`src/rtl/counter.sv`:
```
// counter: saturating down-counter with load and terminal-zero flag.
// Optional feature macro: COUNTER_COUNT_PORT_EN exposes the count register
// on the Count output; without it K is the only output.
module counter #(
    parameter int unsigned WIDTH      = 4,
    parameter int unsigned LOAD_VALUE = 4
) (
    input  logic             Clk,
    input  logic             Rst_n,
    input  logic             Load,
`ifdef COUNTER_COUNT_PORT_EN
    output logic [WIDTH-1:0] Count,
`endif
    output logic             K
);

    localparam logic [WIDTH-1:0] LOAD_W = WIDTH'(LOAD_VALUE);

    logic [WIDTH-1:0] r_count;
    logic [WIDTH-1:0] w_count_dec;
    logic             w_zero;

    // Zero decode and saturating decrement of the registered count.
    always_comb begin
        w_zero      = (r_count == '0);
        w_count_dec = w_zero ? r_count : (r_count - WIDTH'(1));
    end

    // Count register: the ternary on Load lets an unknown Load reach count in simulation.
    always_ff @(posedge Clk or negedge Rst_n) begin
        if (!Rst_n) begin
            r_count <= '0;
        end else begin
            r_count <= Load ? LOAD_W : w_count_dec;
        end
    end

    assign K = w_zero;

`ifdef COUNTER_COUNT_PORT_EN
    assign Count = r_count;
`endif

endmodule

```
`config.mk`:
```
export PLATFORM = ihp-sg13g2
export DESIGN_NAME = counter
export DESIGN_NICKNAME = d
export VERILOG_FILES = /design/src/rtl/counter.sv
export SDC_FILE = /design/constraint.sdc
export NUM_CORES = 1
export LEC_CHECK = 0
export BUFFER_PORTS_ARGS = -buffer_cell sg13g2_buf_4
export CORE_AREA = 18 18 81 84
export DETAILED_ROUTE_END_ITERATION = 10
export DIE_AREA = 0 0 99 102
export GPL_ROUTABILITY_DRIVEN = 0
export REMOVE_ABC_BUFFERS = 1
export SYNTH_ARGS = -nofsm -noshare
export SYNTH_HDL_FRONTEND = slang
export SYNTH_SLANG_ARGS = --single-unit
export TNS_END_PERCENT = 30
```
`constraint.sdc`:
```
create_clock -name Clk -period 0.9 [get_ports Clk]
set_input_delay 0.09 -clock Clk [delete_from_list [all_inputs] [get_ports Clk]]
set_output_delay 0.09 -clock Clk [all_outputs]
set_load 0.01 [all_outputs]
```
==> summary.txt, run 1 <==
Status
  • Status: completed

Detailed routing
  • Top sig layer: Metal3
  • Routed WL per cell: 25.8 um
  • Vias per cell: about 6.2
  • Vias: 143
  • DR iter-0 viols: 14
  • DRC: 0
  • Metal4 Routed Length: 0 um
  • Post-DRT Antenna Nets: 0
  • WL final: just under 600 um
  • Routed wire length on Metal3: ~300 um
  • Metal2 wire length: 295 um
  • Detailed Routing Iterations Pass 1: 3

GRT
  • Vias in the first global route: between 100 and 150
  • All-Layer GR Usage: less than 1%
  • Total grt overflow: 0
  • Largest net degree at the start of global routing: 7
  • First-pass GRT wire length: around 910 um
  • Initial antenna violation count: 0

CTS
  • Clock slew at reported path FFs: around 30 ps
  • H-tree Lvls: 1
  • CTS sink count: 4
  • TritonCTS Buffers: 3
  • # resized after CTS: 0
  • Clock Tree Buf Depth: 2
  • Clk Latency, worst-skew pair: ~140 ps
  • CTS tree: done
  • # hold bufs at CTS: 0
  • Clock root cell: buf_2
  • Post CTS Setup Buffer Count: 0

Place
  • # placed instances: 20
  • Port bufs: 3

Timing
  • Tmin final: about 780 ps
  • Final Slew Violations: 0
  • Max-fanout violation count: 0
  • Part of the cycle the worst path needs: between 80% and 90%
  • Setup TNS: 0 ps
  • Fmax: around 1.3 GHz
  • Final setup violation count: 0
  • Skew final: 2.37 ps
  • Relative slew margins: ~94%
  • Final hold vios: 0
  • RSZ-0062 raised after global routing: false
  • Transition time of the tightest slew-check pin: approximately 140 ps

Pwr
  • Leakage power: approximately 220 nW
  • P_int: 0.348 mW
  • Logic gate share of total power: 9.4%
  • Sw Ratio: 18.4%
  • Maximum VDD drop: approximately 0.32 mV
  • Clock group share of total power: between 20% and 30%
  • NetSw: 0.0783 mW
  • Sequential share of power: about two thirds
  • Pwr dens: 1070 nW/um^2

Worst hold path
  • WHS Endpoint: r_count[1]$_DFFE_PN0P_
  • HP Start: Load
  • Worst Hold Class: input pin to register
  • Hold Path Cell Cnt: 2

Flow run
  • Maxcap violations: 0

Finish
  • Share of cells above drive strength 1: between 30% and 40%
  • Fill cells: 310
  • Biggest regs: r_count: 4 flops
  • Synth-to-Final Area Change: 21.5%
  • Fin cells: 23
  • Max reg flops: 4
  • ANT cells: 0
  • Final Net Count: 28
  • Register name with the most flops: r_count

Setup path
  • R2R setup slack: roughly 280 ps
  • Reg2reg start: r_count[0]$_DFFE_PN0P_
  • Crit Path Class: register to output port
  • Max Fanout on Critical Path: 6
  • Critical Path End Type: output port
  • Data required time of the critical path: 810 ps
  • Arrival @ worst endpoint: 690 ps
  • Worst setup SP type: register
  • Depth of the worst register-to-register path: 2
  • RR Endpoint: r_count[2]$_DFFE_PN0P_

Die
  • Core ar.: 4010 um^2
  • # Taps: 0
  • Chip Width: 99 um
  • # rows: 17
  • Die area: between 10000 and 15000 um^2
  • I/O Pins: 4
  • Die H: 102 um
  • Initial Util: 8.19%

Synth
  • Synth cell types: 11
  • FF+latch count, synth: 4
  • Seq/Total Area, Yosys: 59.7%
  • Synth Cell Area: between 300 and 400 um^2
  • Post-Syn Area per Cell: slightly below 20 um^2
  • Syn Inst Count: 17
  • Synth warn: 1
Yosys cell counts:
cell type  count  area [um^2]
nor3_1         4         36.3
nor2_2         1         10.9
inv_1          1         5.44
a21oi_1        1         9.07
dfrbpq_1       4          196
or3_1          1         12.7
nor4_2         1         21.8
o21ai_1        1         9.07
nor2b_1        1         9.07
nand2_1        1         7.26
nor4_1         1         10.9
worst max path at each step:
stage	start	slack [ps]	endpoint
6_report	r_count[0]$_DFFE_PN0P_	120	K
5_1_grt	r_count[0]$_DFFE_PN0P_	70	K
4_1_cts	r_count[0]$_DFFE_PN0P_	110	K
3_5_place_dp	r_count[0]$_DFFE_PN0P_	260	K
3_3_place_gp	r_count[0]$_DFFE_PN0P_	280	K
2_1_floorplan	r_count[0]$_DFFE_PN0P_	350	r_count[2]$_DFFE_PN0P_
power groups by stage:
| stage | clock network [mW] | logic [mW] | registers (mW) |
|---|---|---|---|
| after floorplan | 0 | 0.0221 | 0.275 |
| after detailed placement | 0 | 0.0403 | 0.280 |
| after CTS | 0.109 | 0.0405 | 0.278 |
| after global routing | 0.122 | 0.0442 | 0.280 |
| final | 0.108 | 0.0402 | 0.278 |
| after global placement | 0 | 0.0381 | 0.278 |
logic make-up after synthesis:
family	Yosys count	synth area share, %
AOI/OAI and AO/OA	2	5.52
buffers and inverters	1	1.66
DFF	4	59.7
and+or+nand+nor	10	33.1
critical path, cell delays in order (launching register included):
cell	delay [ps]
dfrbpq_1	230
nor4_1	180
buf_4	140
layout make-up:
cell class	instances	area [um^2]	share of cell area [%]
sequential	4	196	49.1
multi-input combinational	12	127	31.8
timing repair buffer	3	43.5	10.9
clock buffer	3	27.2	6.82
inverter	1	5.44	1.36
layer usage:
layer / up-vias / track usage [%]
Metal4: 0 / 0
Metal2: 66 / 2.16
Metal5: - / 0
Metal1: 77 / -
Metal3: 0 / 1.75
cells in the final DEF (no fill, tap or decap), drive strengths merged:
cell	n
nand2	1
nor2	1
nor4	2
o21ai	1
buf	6
dfrbpq	4
nor2b	1
or3	1
nor3	4
inv	1
a21oi	1
stage by stage:
step	setup slack, ps	utilization (%)	hold slack, ps	power [mW]	cell area (um^2)
after floorplan	345	-	143	0.297	328
after global placement	281	9.28	232	0.316	372
after detailed placement	261	9.28	236	0.320	372
after CTS	109	9.95	92.0	0.428	399
after global routing	73.3	9.95	86.7	0.447	399
final	119	9.95	94.1	0.426	399
Power figures use the tool's default switching activity.
==> run 2, diff against run 1 <==
- BUFFER_PORTS_ARGS: -buffer_cell sg13g2_buf_4 -> default
- DONT_BUFFER_PORTS: default -> 1
- RECOVER_POWER: default -> 50
==> run 2 against run 1 <==
Critical path type unchanged. Non-clock buffer count did not move. Sequential power is essentially flat. Maximum frequency up 3.2%. Global-route usage is 0.083 points lower. Highest routed layer unchanged. Utilization is 0.14 points higher. Total power shrank 1.7%.
==> summary.txt, run 2 (same netlist as run 1, synthesis figures left out) <==
Die
  • # rows: 17
  • I/O Pins: 4
  • Die area: 10100 um^2
  • Chip Width: approximately 99 um
  • Core ar.: about 4000 um^2
  • # Taps: 0
  • Die H: slightly above 100 um
  • Initial Util: under 10%

Status
  • Status: completed

Timing
  • Relative slew margins: between 80% and 90%
  • Part of the cycle the worst path needs: 84.1%
  • Fmax: approximately 1.3 GHz
  • Fin Hold WS: 49.1 ps
  • RSZ-0062 raised after global routing: false
  • Tmin final: 757 ps
  • Final hold vios: 0
  • Transition time of the tightest slew-check pin: roughly 280 ps
  • Final Slew Violations: 0
  • Setup TNS: 0 ps
  • Final setup violation count: 0
  • Skew final: roughly 0.84 ps
  • Max-fanout violation count: 0

Setup path
  • Reg2reg start: r_count[1]$_DFFE_PN0P_
  • CP max stage delay: 290 ps
  • Data required time of the critical path: between 800 and 900 ps
  • Crit path from: r_count[1]$_DFFE_PN0P_
  • Max Fanout on Critical Path: 6
  • Slowest-stage cell, CP: nor4_1
  • Worst setup SP type: register
  • Worst-path cell chain: nor4_1
  • Crit Path Class: register to output port
  • Arrival @ worst endpoint: 670 ps
  • Crit path max-delay family: simple AND/OR/NAND/NOR gates
  • Critical Path End Type: output port
  • Buffers & Inverters on Critical Path: 0

Worst hold path
  • Worst Hold Class: input pin to asynchronous set/reset pin

Pwr
  • P_int: roughly 0.35 mW
  • Sequential share of power: roughly two thirds
  • Pwr dens: 1040 nW/um^2
  • Maximum VDD drop: 0.304 mV
  • Clock group share of total power: between 20% and 30%
  • Final Power: between 0.4 and 0.5 mW
  • Logic gate share of total power: 8.0%
  • Leakage power: 225 nW
  • Sw Ratio: 17.6%
  • NetSw: approximately 0.074 mW

Place
  • DP Area: around 330 um^2
  • Port bufs: 0

CTS
  • Clock root cell: buf_2
  • Clock Tree Buf Depth: 2
  • Clk Latency, worst-skew pair: about 130 ps
  • CTS tree: done
  • TritonCTS Buffers: 3
  • CTS sink count: 4
  • # resized after CTS: 0
  • H-tree Lvls: 1
  • Clock slew at reported path FFs: roughly 30 ps

Finish
  • Max reg flops: 4
  • ANT cells: 0
  • Final Net Count: 28
  • Share of cells above drive strength 1: between 20% and 30%
  • Biggest regs: r_count: 4 flops
  • Register name with the most flops: r_count
  • Synth-to-Final Area Change: 23.2%
  • Commonest non-fill, non-tap cells in the layout: nor3_1 (4), dfrbpq_1 (4), buf_2 (3), dlygate4sd3_1 (3)
  • Final Cell Area: roughly 400 um^2

Detailed routing
  • DRC: 0
  • Detailed Routing Iterations Pass 1: 3
  • DR iter-0 viols: 15
  • Vias: about 140
  • Vias per cell: 6.13
  • WL final: 608 um
  • Routed WL per cell: around 26 um
  • Post-DRT Antenna Nets: 0

Flow run
  • Maxcap violations: 0

GRT
  • Total grt overflow: 0
  • All-Layer GR Usage: less than 1%
  • Initial antenna violation count: 0
  • Vias in the first global route: 120
  • Largest net degree at the start of global routing: 7
  • First-pass GRT wire length: roughly 820 um
-- run 2: cell types whose count changed in the layout (fill, tap and decap cells not counted) --
| cell | delta |
|---|---|
| dlygate4sd3_1 | +3 |
| buf_4 | -3 |
-- run 2: final timing paths --
kind / end / cells past startpoint / slack, ps
worst min-delay path: r_count[1]$_DFFE_PN0P_ / 0 / 50
worst min register to register: r_count[3]$_DFFE_PN0P_ / 2 / 350
min in group Clk: r_count[2]$_DFFE_PN0P_ / 1 / 80
worst max register to register: r_count[2]$_DFFE_PN0P_ / 2 / 290
max in group asynchronous: r_count[0]$_DFFE_PN0P_ / 0 / 830
worst max-delay path: K / 1 / 140
-- run 2: per-stage QoR --
stage / cells / util, % / worst slack (ps)
5_1_grt: 23 / 10.1 / 93.8
4_1_cts: 20 / 8.87 / 136
2_1_floorplan: 17 / - / 345
3_5_place_dp: 17 / 8.19 / 288
3_3_place_gp: 17 / 8.19 / 300
6_report: 23 / 10.1 / 143
-- run 2: layout make-up --
type,instances,area [um^2]
multi-input combinational,12,127
inverter,1,5.44
timing repair buffer,3,49.0
fill,310,3610
clock buffer,3,27.2
sequential,4,196
-- run 2: what timing repair did --
action | 4_1_cts | 5_1_grt
hold buffers | 0 | 3
setup endpoints to repair | 0 | 0
endpoints found under the hold margin | 0 | 1
setup buffers | 0 | 0
-- run 2: power groups by stage --
stage / sequential [mW] / combinational, mW / clock, mW
final: 0.278 / 0.0336 / 0.107
after global routing: 0.280 / 0.0381 / 0.125
after CTS: 0.278 / 0.0251 / 0.110
after detailed placement: 0.280 / 0.0251 / 0
after global placement: 0.278 / 0.0244 / 0
after floorplan: 0.275 / 0.0221 / 0
-- run 2: routing by layer --
| metal | vias up | wire, um | GRT usage (%) |
|---|---|---|---|
| Metal3 | 0 | 347 | 1.41 |
| Metal4 | 0 | 0 | 0 |
| Metal1 | 78 | - | - |
| Metal5 | - | 0 | 0 |
| Metal2 | 63 | 261 | 2.21 |
==> run 3, diff against run 2 <==
- ABC_AREA: default -> 1
- clock period: 0.9 -> 0.8 ns (I/O delays scaled with it)
==> run 3 against run 2 <==
First-iteration DRC count fell by 13%. Sequential power is 10% higher. Sequential cell count did not move. Register-to-register slack worse by 140 ps. Utilization barely moved. Non-clock buffer count grew 3. Critical endpoint unchanged.
==> summary.txt, run 3 <==
Timing
  • Transition time of the tightest slew-check pin: between 90 and 100 ps
  • Setup TNS: 0 ps
  • Tmin final: between 700 and 800 ps
  • RSZ-0062 raised after global routing: false
  • Skew final: 0.990 ps
  • Final Slew Violations: 0
  • Final setup violation count: 0
  • Setup WS post-layout: approximately 55 ps
  • Max-fanout violation count: 0
  • Fmax: around 1.3 GHz
  • Relative slew margins: between 90% and 100%
  • Final hold vios: 0
  • Part of the cycle the worst path needs: 93.1%

Synth
  • Synth warn: 1
  • Syn Inst Count: 18
  • Most common cell in the netlist: dfrbpq_1
  • FF+latch count, synth: 4
  • Yosys top cell by area: dfrbpq_1
  • Seq/Total Area, Yosys: between 60% and 70%
  • Synth top cells by count: dfrbpq_1 (4), nand2_1 (3), a21oi_1 (2), nor2_2 (2)
  • Synth Cell Area: approximately 320 um^2
  • Synth area leaders: dfrbpq_1 (61%), nand2_1 (6.8%), nor2_2 (6.8%)
  • Post-Syn Area per Cell: 17.8 um^2
  • Top FF cell, synth: dfrbpq_1
  • Synth cell types: 11
  • Post-synth top area share: about three fifths

Finish
  • Synth-to-Final Area Change: 26.6%
  • Commonest non-fill, non-tap cells in the layout: buf_2 (4), buf_1 (4), nand2_1 (3)
  • Biggest regs: r_count: 4 flops
  • ANT cells: 0
  • Max reg flops: 4
  • Final core utilization: about 10%
  • Register name with the most flops: r_count
  • Final Net Count: 32
  • Share of cells above drive strength 1: approximately 37%

Setup path
  • Data required time of the critical path: 720 ps
  • Critical Path End Type: output port
  • Max Fanout on Critical Path: 3
  • Crit Path Class: register to output port
  • Arrival @ worst endpoint: between 600 and 700 ps
  • Depth of the worst register-to-register path: 5
  • Worst setup SP type: register

CTS
  • Clock Tree Buf Depth: 2
  • CTS tree: done
  • Clock root cell: buf_2
  • H-tree Lvls: 1
  • CTS sink count: 4
  • Clock slew at reported path FFs: about 30 ps
  • Clk Latency, worst-skew pair: approximately 130 ps
  • TritonCTS Buffers: 3

Pwr
  • Leakage power: between 200 and 250 nW
  • Maximum VDD drop: between 3 and 4 mV
  • Final Power: between 0.4 and 0.5 mW
  • Pwr dens: 1200 nW/um^2

Place
  • Post-Place Setup Slack: ~180 ps
  • Port bufs: 0

Worst hold path
  • Worst Hold Class: input pin to register
  • Hold Path Cell Cnt: 1

Die
  • Initial Util: 8.01%
  • Die area: about 10000 um^2
  • Chip Width: around 99 um
  • # Taps: 0
  • Core ar.: 4010 um^2
  • I/O Pins: 4
  • # rows: 17
  • Die H: 102 um

GRT
  • All-Layer GR Usage: less than 1%
  • Total grt overflow: 0
  • Largest net degree at the start of global routing: 5
  • First-pass GRT wire length: ~900 um
  • Vias in the first global route: 150
  • Initial antenna violation count: 0

Flow run
  • Maxcap violations: 0

Detailed routing
  • DRC: 0
  • Detailed Routing Iterations Pass 1: 2
  • DR iter-0 viols: 13
  • Vias per cell: between 5 and 6
  • Routed WL per cell: about 21 um
  • Post-DRT Antenna Nets: 0
  • Vias: approximately 140
  • WL final: approximately 570 um

Status
  • Status: completed
[run 3: cell count changes in the layout (fill, tap and decap cells not counted), moves of 2 or more]
cell / delta
nor3_1: -3
dlygate4sd3_1: -2
dfrbpq_1: -2
buf_1: +4
nand2_1: +2
dfrbpq_2: +2
[run 3: routing by layer]
layer	up-vias	GRT usage (%)	wire, um
Metal5	-	0	0
Metal3	0	2.45	369
Metal4	0	0	0
Metal2	63	1.32	195
Metal1	80	-	-
[run 3: timing repair]
action                                  CTS  global route
resized for setup                         0             3
setup buffers                             0             4
endpoints found under the hold margin     1             0
hold buffers                              1             0
endpoints found under the setup margin    0             1
[run 3: report_power, final]
group          switching, mW  total [mW]  internal, mW
logic                 0.0288      0.0593        0.0305
registers            0.00981       0.306         0.296
clock network         0.0475       0.121        0.0730
[run 3: layout make-up]
type	instances	area, um^2
clock buffers	3	27.2
fillers	314	3600
inverters	2	12.7
multi-input cells	12	112
flip-flops and latches	4	200
repair buffers	6	54.4
[run 3: path summary, 6_finish.rpt]
path,from,to,slack (ps)
worst min register to register,r_count[3]$_DFFE_PN0P_,r_count[3]$_DFFE_PN0P_,320
min in group asynchronous,Rst_n,r_count[2]$_DFFE_PN0P_,40
max in group asynchronous,Rst_n,r_count[1]$_DFFE_PN0P_,740
worst max register to register,r_count[1]$_DFFE_PN0P_,r_count[0]$_DFFE_PN0P_,150
worst min-delay path,Load,r_count[3]$_DFFE_PN0P_,6
worst max-delay path,r_count[1]$_DFFE_PN0P_,K,60
[run 3: kinds of logic (layout without fill, tap and decap cells)]
logic type             Yosys count  count (layout)  synth area share (%)
AND/OR/NAND/NOR                  9               9                  26.6
buffers and inverters            2              11                  3.95
flip-flops                       4               4                  61.0
AO/OA/AOI/OAI                    3               3                  8.47
[run 3: worst max-delay path: stages, from the launching register on]
cell      delay, ps
dfrbpq_2        190
nor2_2           70
inv_2            50
nor3_2          110
buf_2           110
[run 3: stage by stage]
step / cell area [um^2] / hold slack, ps / cells
finish: 406 / 5.53 / 27
global route: 406 / 2.62 / 27
CTS: 372 / 5.57 / 23
detailed placement: 328 / 139 / 19
global placement: 328 / 135 / 19
floorplan: 321 / 133 / 18
